**src/rtl/stream_pkt_gen.sv**
```systemverilog
// Valid/ready packet stimulus source: pkt_num packets of pkt_len beats, incrementing or LFSR payload (PKT_GEN_LFSR_EN).
// Latency: start accepted at edge N -> first beat valid in cycle N+1; done pulses the cycle after the final handshake.
// Backpressure: m_valid never waits on m_ready; data/last hold while stalled; no bubbles between beats or packets.
module stream_pkt_gen #(
    parameter int          DATA_W        = 32,
    parameter int          LEN_W         = 16,
    parameter int          WARMUP_CYCLES = 5,
    parameter logic [31:0] LFSR_SEED     = 32'hACE10001
) (
    input  logic              clk_,
    input  logic              rst,
    input  logic              start,
    input  logic [LEN_W-1:0]  pkt_len,
    input  logic [LEN_W-1:0]  pkt_num,
    output logic              ready_o,
    output logic              busy,
    output logic              done,
    output logic              m_valid,
    input  logic              m_ready,
    output logic [DATA_W-1:0] m_data,
    output logic              m_last,
    output logic [LEN_W-1:0]  pkt_cnt
);

    typedef enum logic [1:0] {S_WARMUP, S_IDLE, S_SEND, S_DONE} state_t;

    localparam logic [31:0] WARM = WARMUP_CYCLES[31:0];

    state_t             r_state;
    logic [31:0]        r_wcnt;
    logic [LEN_W-1:0]   r_len;
    logic [LEN_W-1:0]   r_num;
    logic [LEN_W-1:0]   r_beat;
    logic [LEN_W-1:0]   r_pkt;
    logic               r_valid;
    logic               r_ready;
    logic               r_busy;
    logic               r_done;

    logic               w_hs;
    logic               w_load;
    logic               w_last_beat;
    logic               w_final_pkt;

    assign w_hs        = r_valid && m_ready;
    assign w_load      = (r_state == S_IDLE) && start;
    assign w_last_beat = (r_beat == (r_len - LEN_W'(1)));
    assign w_final_pkt = ((r_pkt + LEN_W'(1)) == r_num);

    assign ready_o = r_ready;
    assign busy    = r_busy;
    assign done    = r_done;
    assign m_valid = r_valid;
    assign m_last  = r_valid && w_last_beat;
    assign pkt_cnt = r_pkt;

    // A zero warm-up still spends the first edge here so reset keeps every output low.
    always_ff @(posedge clk_ or negedge rst) begin
        if (!rst) begin
            r_state <= S_WARMUP;
            r_wcnt  <= '0;
            r_len   <= '0;
            r_num   <= '0;
            r_beat  <= '0;
            r_pkt   <= '0;
            r_valid <= 1'b0;
            r_ready <= 1'b0;
            r_busy  <= 1'b0;
            r_done  <= 1'b0;
        end else begin
            r_done <= 1'b0;
            unique case (r_state)
                S_WARMUP: begin
                    if ((r_wcnt + 32'd1) >= WARM) begin
                        r_state <= S_IDLE;
                        r_ready <= 1'b1;
                    end else begin
                        r_wcnt <= r_wcnt + 32'd1;
                    end
                end
                S_IDLE: begin
                    if (start) begin
                        r_len   <= (pkt_len == '0) ? LEN_W'(1) : pkt_len;
                        r_num   <= pkt_num;
                        r_beat  <= '0;
                        r_pkt   <= '0;
                        r_ready <= 1'b0;
                        if (pkt_num == '0) begin
                            r_state <= S_DONE;
                            r_done  <= 1'b1;
                        end else begin
                            r_state <= S_SEND;
                            r_valid <= 1'b1;
                            r_busy  <= 1'b1;
                        end
                    end
                end
                S_SEND: begin
                    if (w_hs) begin
                        if (w_last_beat) begin
                            r_beat <= '0;
                            r_pkt  <= r_pkt + LEN_W'(1);
                            if (w_final_pkt) begin
                                r_state <= S_DONE;
                                r_valid <= 1'b0;
                                r_busy  <= 1'b0;
                                r_done  <= 1'b1;
                            end
                        end else begin
                            r_beat <= r_beat + LEN_W'(1);
                        end
                    end
                end
                S_DONE: begin
                    r_state <= S_IDLE;
                    r_ready <= 1'b1;
                end
                default: r_state <= S_WARMUP;
            endcase
        end
    end

`ifdef PKT_GEN_LFSR_EN
    logic [31:0] r_lfsr;

    // Right-shifting Galois LFSR; taps folded in when the shifted-out bit is 1.
    always_ff @(posedge clk_ or negedge rst) begin
        if (!rst) begin
            r_lfsr <= '0;
        end else if (w_load) begin
            r_lfsr <= LFSR_SEED;
        end else if (w_hs) begin
            r_lfsr <= r_lfsr[0] ? ((r_lfsr >> 1) ^ 32'h80200003) : (r_lfsr >> 1);
        end
    end

    assign m_data = r_lfsr[DATA_W-1:0];
`else
    logic [DATA_W-1:0] r_data;

    always_ff @(posedge clk_ or negedge rst) begin
        if (!rst) begin
            r_data <= '0;
        end else if (w_load) begin
            r_data <= '0;
        end else if (w_hs) begin
            r_data <= r_data + DATA_W'(1);
        end
    end

    assign m_data = r_data;
`endif

endmodule

```
**config.mk**
```make
export PLATFORM = ihp-sg13g2
export DESIGN_NAME = stream_pkt_gen
export DESIGN_NICKNAME = d
export VERILOG_FILES = /design/src/rtl/stream_pkt_gen.sv
export SDC_FILE = /design/constraint.sdc
export NUM_CORES = 1
export LEC_CHECK = 0
export ABC_AREA = 1
export ABC_CLOCK_PERIOD_IN_PS = 3700
export BUFFER_PORTS_ARGS = -buffer_cell sg13g2_buf_2
export CORE_MARGIN = 24
export CORE_UTILIZATION = 37
export CTS_BUF_LIST = sg13g2_buf_4 sg13g2_buf_8 sg13g2_buf_16
export CTS_CLUSTER_DIAMETER = 50
export DETAILED_ROUTE_END_ITERATION = 16
export PLACE_DENSITY_LB_ADDON = 0.1
export REMOVE_ABC_BUFFERS = 1
export SETUP_SLACK_MARGIN = 0.2
export SYNTH_ARGS = -nofsm -noshare
export SYNTH_HDL_FRONTEND = slang
export SYNTH_SLANG_ARGS = --single-unit
```
**constraint.sdc**
```tcl
create_clock -name clk_ -period 3.7 [get_ports clk_]
set_input_delay 0 -clock clk_ [delete_from_list [all_inputs] [get_ports clk_]]
set_output_delay 0 -clock clk_ [all_outputs]
set_load 0.02 [all_outputs]
```
==> results of run 1 <==
worst paths after layout:
path / startpoint / end / slack [ns] / depth (start not counted)
setup / recovery: r_len[1]$_DFFE_PN0P_ / pkt_cnt[3]$_DFFE_PN0P_ / 0.81 / 23
hold / removal: m_ready / m_data[0]$_DFFE_PN0P_ / 0.04 / 5
setup reg to reg: r_len[1]$_DFFE_PN0P_ / pkt_cnt[3]$_DFFE_PN0P_ / 0.81 / 23
hold reg to reg: r_wcnt[29]$_DFFE_PN0P_ / r_wcnt[29]$_DFFE_PN0P_ / 0.29 / 1
max in group asynchronous: rst / m_data[23]$_DFFE_PN0P_ / 2.45 / 6
min in group asynchronous: rst / r_num[10]$_DFFE_PN0P_ / 0.24 / 2
timing repair:
action                    in CTS  in global routing
resized for setup              0                  0
hold endpoints to repair      38                  0
hold buffers                  34                  0
through the flow:
step | cells | setup WS, ns | hold slack (ns)
4_1_cts | 980 | 0.764 | 0.0286
3_3_place_gp | 892 | 0.854 | 0.180
3_5_place_dp | 892 | 0.785 | 0.181
2_1_floorplan | 760 | 0.688 | 0.0970
5_1_grt | 980 | 0.367 | 0.0453
6_report | 980 | 0.810 | 0.0352
power groups by stage:
stage	clock network [mW]	logic, mW	registers, mW
after global routing	1.93	0.856	2.40
final	1.82	0.768	2.38
after detailed placement	0	0.755	2.40
after floorplan	0	0.544	2.38
after global placement	0	0.741	2.40
after CTS	1.85	0.777	2.38
critical path: cells and delay by family (launching register included):
family	cells	cell delay (ns)
and+or+nand+nor	18	1.93
AOI/OAI and AO/OA	2	0.15
DFF	1	0.20
buffers and inverters	3	0.46
sequential cells by signal, summed over array words and instances (netlist names):
signal	count
m_data	32
r_wcnt	32
ready_o	1
r_beat	16
r_num	16
done	1
r_len	16
r_state	2
pkt_cnt	16
busy	1
final cells by class:
cell class / instances / area, µm²
clock buffers: 49 / 1500
clock inverters: 5 / 27.2
fillers: 1971 / 18000
inverters: 98 / 546
multi-input cells: 529 / 5400
flip-flops and latches: 133 / 6520
repair buffers: 166 / 1670
routing by layer:
layer   part of all wire  vias up  GRT usage
Metal1                 -     3069          -
Metal2              0.54     2609      0.154
Metal3              0.45       55      0.101
Metal4             0.010        0          0
Metal5                 0        -          0
synthesized netlist by cell type:
| cell type | count |
|---|---|
| a21o_1 | 3 |
| a21oi_1 | 18 |
| a21oi_2 | 1 |
| a221oi_1 | 1 |
| a22oi_1 | 5 |
| and2_1 | 9 |
| and3_1 | 9 |
| buf_1 | 11 |
| buf_16 | 2 |
| buf_2 | 1 |
| buf_4 | 5 |
| buf_8 | 4 |
| dfrbpq_1 | 133 |
| inv_1 | 95 |
| inv_2 | 1 |
| inv_4 | 2 |
| mux2_1 | 24 |
| nand2_1 | 68 |
| nand2_2 | 14 |
| nand2b_1 | 14 |
| nand3_1 | 40 |
| nand3b_1 | 9 |
| nand4_1 | 22 |
| nor2_1 | 76 |
| nor2_2 | 22 |
| nor2b_1 | 20 |
| nor3_1 | 38 |
| nor3_2 | 7 |
| nor4_1 | 11 |
| o21ai_1 | 50 |
| or3_1 | 1 |
| xnor2_1 | 55 |
| xor2_1 | 12 |
layout by cell type, fill, tap and decap left out, types with 38 or more instances in the layout:
master | Yosys | routed
buf_1 | 11 | 43
inv_1 | 95 | 100
buf_2 | 1 | 89
xnor2_1 | 55 | 55
o21ai_1 | 50 | 50
nor3_1 | 38 | 38
nand2_1 | 68 | 68
nand3_1 | 40 | 40
nor2_1 | 76 | 76
dfrbpq_1 | 133 | 133
cells by family after synthesis:
kind of cell    synth area share
simple gates               0.254
flops                      0.509
buf+inv                   0.0697
compound gates            0.0577
xor+xnor                  0.0760
mux                       0.0340
==> flow_summary.toml, run 1 <==
[pwr]
comb_power_share = 0.154
power.switching_mw = 1.07
p_total_mw = 4.97
p_leak_nw = 1230
powerDensity_nw_per_um2 = 317
power_frac_seq = 0.479
swShare = 0.215
internal_power_mw = 3.90
clkPwrFrac = 0.367
ir_drop_uv = 2660

[sta]
period_needed_ns = 2.89
setup-tns-final_ns = 0
hold_violations = 0
drv_fanout = 1
slew_headroom = 0.827
post-route-period-util = 0.781
finalClockSkew_ns = 0.00905
drv_slew = 0
tightest_slew_ns = 0.434
max_freq_ghz = 0.346
rsz0062_at_grt = "false"
setup_viol_count_final = 0

[cts]
clk_latency_ns = 0.38
cts_buffer_depth = 3
clkSinkCount = 133
numCtsBuffers = 49
cts_tree = "built"
cts_root_buffer = "buf_8"
htreeDepth = 5
postCtsSetupBuffers = 0
clkSlewWorstSetupHoldPaths_ns = 0.02

[routing]
drc = 0
dr_wl_metal4_um = 252
routed_wl_mm = 25.2
metal3_wirelength_mm = 11.3
wl_metal2_mm = 13.6
vias = 5733
viasPerCell = 5.85
firstDrtPassIters = 4
ant_nets = 0
post_drt_wl_per_cell_um = 25.7
dr.first_iter.drc_count = 214

[logic_synthesis]
yosys_warnings = 1
yosysUniqueCellTypes = 33
synthDominantCellAreaShare = 0.509
synth.avg_cell_area_um2 = 16.4
synth_seq_cells = 133
syn-cell-area_um2 = 12800
syn_inst = 783
yosysSeqAreaShare = 0.509
yosysTopAreaCell = "dfrbpq_1"
synthTopCellsByArea = "dfrbpq_1 (51%), xnor2_1 (6.2%), nor2_1 (4.3%)"

[critical_path]
slowest_delay_ns = 0.21
crit_type = "reg2reg"
crit_chain = "nor2_1 > nand2b_1 > nor2_1 > nand3_1 > nor2_2 > nand2b_1 > nor2_2 > nand2b_1 > nor2_2 > nand2b_1 > nor2_2 > nand2_2 > o21ai_1 > nand2_1 > nand2_1 > nand3_1 > nand2_2 > nand2_2 > inv_4 > buf_1 > buf_1 > nand3b_1 > o21ai_1"
worstSetupEndpointType = "flop"
critPathLaunchType = "flop"
path_max_fanout = 8
worst_ep_arrival_time_ns = 3.13
required_ns = 3.94
slowest_stage = "nand3_1"

[grt]
grt_max_degree = 17
grt_pass1_wl_mm = 39.9
antenna_found_initial = 0
grt-ovfl-total = 0
grt_usage = 0.0625
grt_pass1_vias = 6123

[finish]
drive_above_1_share = 0.189
post-route-util = 0.465
area_growth_pct = 22.3
nNetsFinal = 1013
antenna_cells = 0
postLayoutCellArea_um2 = 15700

[placed_design]
placed_cell_area_um2 = 13600
gp_congestion = 0.545
io_buffers = 88
hpwlAfterDp_mm = 19.4

[floorplanning]
die_area_um2 = 54800
tap_cells = 0
num_rows = 48
start_util = 0.380
core_area_um2 = 33700
die_h_um = 234
die_x_um = 234
ios = 89

[status]
violations = "max-fanout violations"
status = "complete, but fails checks"

[worst_hold_path]
hold_path.class = "in2reg"

[job]
cap_viol_max_count = 0
Note: power is estimated with default switching activity, not from simulation.
==> run 2: changes to the inputs <==
- ABC_AREA: 1 -> 0
- ABC_CLOCK_PERIOD_IN_PS: 3700 -> 2590
- clock period: 3.7 -> 2.59 ns (I/O delays scaled with it)
==> flow_summary.toml, run 2 <==
[logic_synthesis]
syn-cell-area_um2 = 13100
synth_common_cells = "dfrbpq_1 (133), nor2_1 (71), nand2_1 (52)"
synthDominantCellAreaShare = 0.499
ys.flop_type = "dfrbpq_1"
yosysSeqAreaShare = 0.499
synth_seq_cells = 133
yosys_warnings = 1
synth.most_common_cell = "dfrbpq_1"
syn_inst = 773
synth.avg_cell_area_um2 = 16.9
synthTopCellsByArea = "dfrbpq_1 (50%), mux2_1 (5.3%), xor2_1 (4.2%)"
yosysUniqueCellTypes = 33
yosysTopAreaCell = "dfrbpq_1"

[sta]
drv_slew = 0
drv_fanout = 1
slew_headroom = 0.802
post-route-period-util = 0.818
hold_ws_ns = 0.197
finalClockSkew_ns = 0.00754
max_freq_ghz = 0.472
rsz0062_at_grt = "false"
period_needed_ns = 2.12
tightest_slew_ns = 0.497
setup_viol_count_final = 0
setup-tns-final_ns = 0
hold_violations = 0

[pwr]
swShare = 0.178
powerDensity_nw_per_um2 = 375
clkPwrFrac = 0.433
p_leak_nw = 1280
p_total_mw = 5.98
power_frac_seq = 0.496
comb_power_share = 0.071
internal_power_mw = 4.92
power.switching_mw = 1.06
ir_drop_uv = 4850

[routing]
viasPerCell = 6.34
dr.first_iter.drc_count = 309
drc = 0
routed_wl_mm = 27.6
vias = 6028
post_drt_wl_per_cell_um = 29.1
firstDrtPassIters = 4
ant_nets = 0

[cts]
ctsResizeCount = 0
numCtsBuffers = 49
cts_buffer_depth = 3
clk_latency_ns = 0.37
htreeDepth = 5
postCtsSetupBuffers = 0
clkSinkCount = 133
cts_root_buffer = "buf_8"
clkSlewWorstSetupHoldPaths_ns = 0.03
postCtsHoldBufs = 37
cts_tree = "built"

[finish]
final_cell_mix = "dfrbpq_1 (133), buf_2 (88), nor2_1 (71), buf_1 (56), nand2_1 (52)"
area_growth_pct = 22.0
nNetsFinal = 984
n_fill_cell = 2057
antenna_cells = 0
post-route-util = 0.459
layout_commonest_cell = "dfrbpq_1"
drive_above_1_share = 0.151

[floorplanning]
ios = 89
core_area_um2 = 34800
die_area_um2 = 55700
die_x_um = 236
tap_cells = 0
die_h_um = 236
start_util = 0.376
num_rows = 49

[critical_path]
worstSetupEndpointType = "flop"
worst_ep_arrival_time_ns = 2.37
path_max_fanout = 8
critPathLaunchType = "flop"
crit_type = "reg2reg"
required_ns = 2.84
reg2reg_slack_ns = 0.47

[placed_design]
io_buffers = 88
gp_congestion = 0.522
hpwlAfterDp_mm = 21.0

[status]
violations = "max-fanout violations"
status = "complete, but fails checks"

[grt]
grt_pass1_vias = 6383
grt_pass1_wl_mm = 43.6
antenna_found_initial = 0
grt_max_degree = 17
grt-ovfl-total = 0
grt_usage = 0.0673

[worst_hold_path]
hold_path.class = "in2reg"

[job]
cap_viol_max_count = 0
## run 2: cell types whose count changed in the layout (fill, tap and decap cells not counted), sizes merged, moves of 18 or more
cell and delta:
and2 +27, nor2 -27, nand4 +21, xor2 +26
inv -68, nor3 -18, xnor2 -28, nand2 -29
o21ai -19
## run 2: final timing paths
check	startpoint	endpoint	cells after the start
min in group asynchronous	rst	done$_DFF_PN0_	2
max in group asynchronous	rst	pkt_cnt[7]$_DFFE_PN0P_	5
worst min register to register	r_wcnt[28]$_DFFE_PN0P_	r_wcnt[28]$_DFFE_PN0P_	1
worst max register to register	r_len[1]$_DFFE_PN0P_	pkt_cnt[11]$_DFFE_PN0P_	8
worst max-delay path	r_len[1]$_DFFE_PN0P_	pkt_cnt[11]$_DFFE_PN0P_	8
worst min-delay path	pkt_len[10]	r_len[10]$_DFFE_PN0P_	4
## run 2: cells by family after synthesis
kind of cell              share of synthesized area
AOI/OAI and AO/OA                            0.0573
buffers and inverters                        0.0485
DFF                                           0.499
and+or+nand+nor                               0.271
xor gates and xnor gates                     0.0722
muxes                                        0.0528
## run 2: per-layer routing
layer,wire length (µm),GRT usage,vias up
Metal1,-,-,3153
Metal2,14900,0.169,2767
Metal3,12200,0.107,103
Metal4,558,0,5
Metal5,21,0,-
## run 2: final cells by class
| cell class | count | area, µm² | area share |
|---|---|---|---|
| clock buffers | 49 | 1500 | 0.0944 |
| clock inverters | 5 | 27.2 | 0.00171 |
| inverters | 30 | 163 | 0.0102 |
| multi-input cells | 553 | 5920 | 0.371 |
| flip-flops and latches | 133 | 6520 | 0.409 |
| repair buffers | 181 | 1810 | 0.113 |
## run 2: power by group through the flow
stage | sequential, mW | clock (mW) | combinational, mW
floorplan | 3.00 | 0 | 0.195
global placement | 2.99 | 0 | 0.375
detailed placement | 2.99 | 0 | 0.379
CTS | 2.97 | 2.63 | 0.429
global route | 2.98 | 2.74 | 0.469
finish | 2.97 | 2.59 | 0.425
## run 2: stage by stage
stage / setup slack [ns] / instance area [µm²] / instances
after floorplan: 0.554 / 12600 / 716
after detailed placement: 0.481 / 13800 / 860
after global placement: 0.557 / 13800 / 860
after global routing: 0.236 / 15900 / 951
final: 0.471 / 15900 / 951
after CTS: 0.441 / 15900 / 951
## run 2: worst max-delay path, cell delays in order, from the launching register on
cell      delay, ns
dfrbpq_1       0.23
nor4_2         0.29
nand4_1        0.24
mux2_1         0.20
nand2_2        0.08
nand4_1        0.42
buf_1          0.25
nor4_1         0.19
a21o_1         0.11
==> run 3: changes to the inputs <==
- ABC_CLOCK_PERIOD_IN_PS: 2590 -> 2100
- clock period: 2.59 -> 2.1 ns (I/O delays scaled with it)
==> flow_summary.toml, run 3 (synthesis results as in run 2) <==
[status]
status = "complete, but fails checks"
violations = "max-fanout violations"

[floorplanning]
start_util = 0.376
ios = 89
num_rows = 49
core_area_um2 = 34800
die_h_um = 236
die_x_um = 236
die_area_um2 = 55700
tap_cells = 0

[pwr]
power_frac_seq = 0.497
p_leak_nw = 1270
ir_drop_uv = 10800
swShare = 0.180
internal_power_mw = 6.05
power.switching_mw = 1.32
clkPwrFrac = 0.434
p_total_mw = 7.38
comb_power_share = 0.069
powerDensity_nw_per_um2 = 457

[critical_path]
path_max_fanout = 8
required_ns = 2.33
critPathLaunchType = "flop"
worst_ep_arrival_time_ns = 1.98
crit_buf_inv = 2
crit_type = "reg2reg"
worstSetupEndpointType = "flop"
cpLargestDelayFamily = "simple AND/OR/NAND/NOR gates"
slowest_delay_ns = 0.32
slowest_stage = "nand4_1"
crit_chain = "buf_1 > nand4_1 > nor3_1 > o21ai_1 > a22oi_1 > nand4_1 > buf_2 > or4_1 > o21ai_1"

[sta]
period_needed_ns = 1.75
post-route-period-util = 0.834
rsz0062_at_grt = "false"
hold_ws_ns = 0.0746
slew_headroom = 0.805
finalWorstSetupSlack_ns = 0.349
drv_fanout = 1
tightest_slew_ns = 0.490
finalClockSkew_ns = 0.00444
hold_violations = 0
max_freq_ghz = 0.571
setup-tns-final_ns = 0
drv_slew = 0
setup_viol_count_final = 0

[finish]
postLayoutCellArea_um2 = 16100
area_growth_pct = 23.5
drive_above_1_share = 0.164
n_fill_cell = 2036
seq_area_um2 = 6520
antenna_cells = 0
layout_commonest_cell = "dfrbpq_1"
nNetsFinal = 1007
multi_input_area_um2 = 5930
final_cell_mix = "dfrbpq_1 (133), buf_2 (100), nor2_1 (70), buf_1 (67), nand2_1 (52)"

[routing]
vias = 6169
ant_nets = 0
routed_wl_mm = 28.3
viasPerCell = 6.33
drc = 0
dr.first_iter.drc_count = 285
firstDrtPassIters = 5
post_drt_wl_per_cell_um = 29.1

[worst_hold_path]
hold_path.class = "in2reg"

[placed_design]
placed_cell_area_um2 = 13900
io_buffers = 88
hpwlAfterDp_mm = 21.6
gp_congestion = 0.523
place_ws_ns = 0.205

[cts]
cts_tree = "built"
clkSlewWorstSetupHoldPaths_ns = 0.03
clk_latency_ns = 0.37
htreeDepth = 5
clkSinkCount = 133
cts_root_buffer = "buf_8"
numCtsBuffers = 49
cts_buffer_depth = 3

[grt]
grt_pass1_vias = 6514
grt_max_degree = 17
grt_pass1_wl_mm = 44.3
grt-ovfl-total = 0
grt_usage = 0.0686
antenna_found_initial = 0

[job]
cap_viol_max_count = 0
==> run 3: changes by cell type in the layout (fill, tap and decap cells not counted), sizes merged <==
cell | before | now
dlygate4sd3 | 37 | 35
buf | 193 | 218
==> run 3: power groups by stage <==
stage	logic (mW)	registers (mW)	clock network, mW
2_1_floorplan	0.240	3.70	0
3_3_place_gp	0.470	3.69	0
3_5_place_dp	0.476	3.69	0
4_1_cts	0.519	3.67	3.23
5_1_grt	0.563	3.68	3.36
6_report	0.511	3.67	3.20
==> run 3: layout make-up <==
type                       instances  area share
timing repair buffer             204       0.124
sequential                       133       0.404
clock inverter                     5     0.00169
inverter                          30      0.0101
clock buffer                      49      0.0932
multi-input combinational        553       0.368
==> run 3: stage by stage <==
| step | instances | utilization |
|---|---|---|
| finish | 974 | 0.464 |
| global route | 974 | 0.464 |
| CTS | 959 | 0.460 |
| global placement | 868 | 0.399 |
| floorplan | 716 | - |
| detailed placement | 868 | 0.399 |
==> run 3: routing by layer <==
metal | GRT usage | wire length (µm)
Metal2 | 0.168 | 15000
Metal3 | 0.112 | 12700
Metal4 | 0.000551 | 674
Metal5 | 0 | 0
==> run 3: timing repair <==
| item | CTS | global route |
|---|---|---|
| setup endpoints to repair | 1 | 34 |
| gates resized for setup | 0 | 3 |
| setup buffers | 2 | 15 |
| pin swaps | 1 | 8 |
| hold buffers | 35 | 0 |
| endpoints found under the hold margin | 38 | 0 |
==> run 3: path summary, 6_finish.rpt <==
check,end,from,cells after the start,slack (ns)
min reg2reg,r_wcnt[19]$_DFFE_PN0P_,r_wcnt[19]$_DFFE_PN0P_,1,0.28
min,m_data[18]$_DFFE_PN0P_,start,4,0.07
max,done$_DFF_PN0_,pkt_cnt[3]$_DFFE_PN0P_,9,0.35
min in group asynchronous,r_len[10]$_DFFE_PN0P_,rst,2,0.24
max reg2reg,done$_DFF_PN0_,pkt_cnt[3]$_DFFE_PN0P_,9,0.35
max in group asynchronous,m_data[23]$_DFFE_PN0P_,rst,5,1.14
==> run 3: worst register-to-register path: cells and delay by family (launching register included) <==
kind	cells	stage delay (ns)
AO/OA/AOI/OAI	3	0.31
flip-flops	1	0.18
AND/OR/NAND/NOR	4	0.85
buffers and inverters	2	0.28
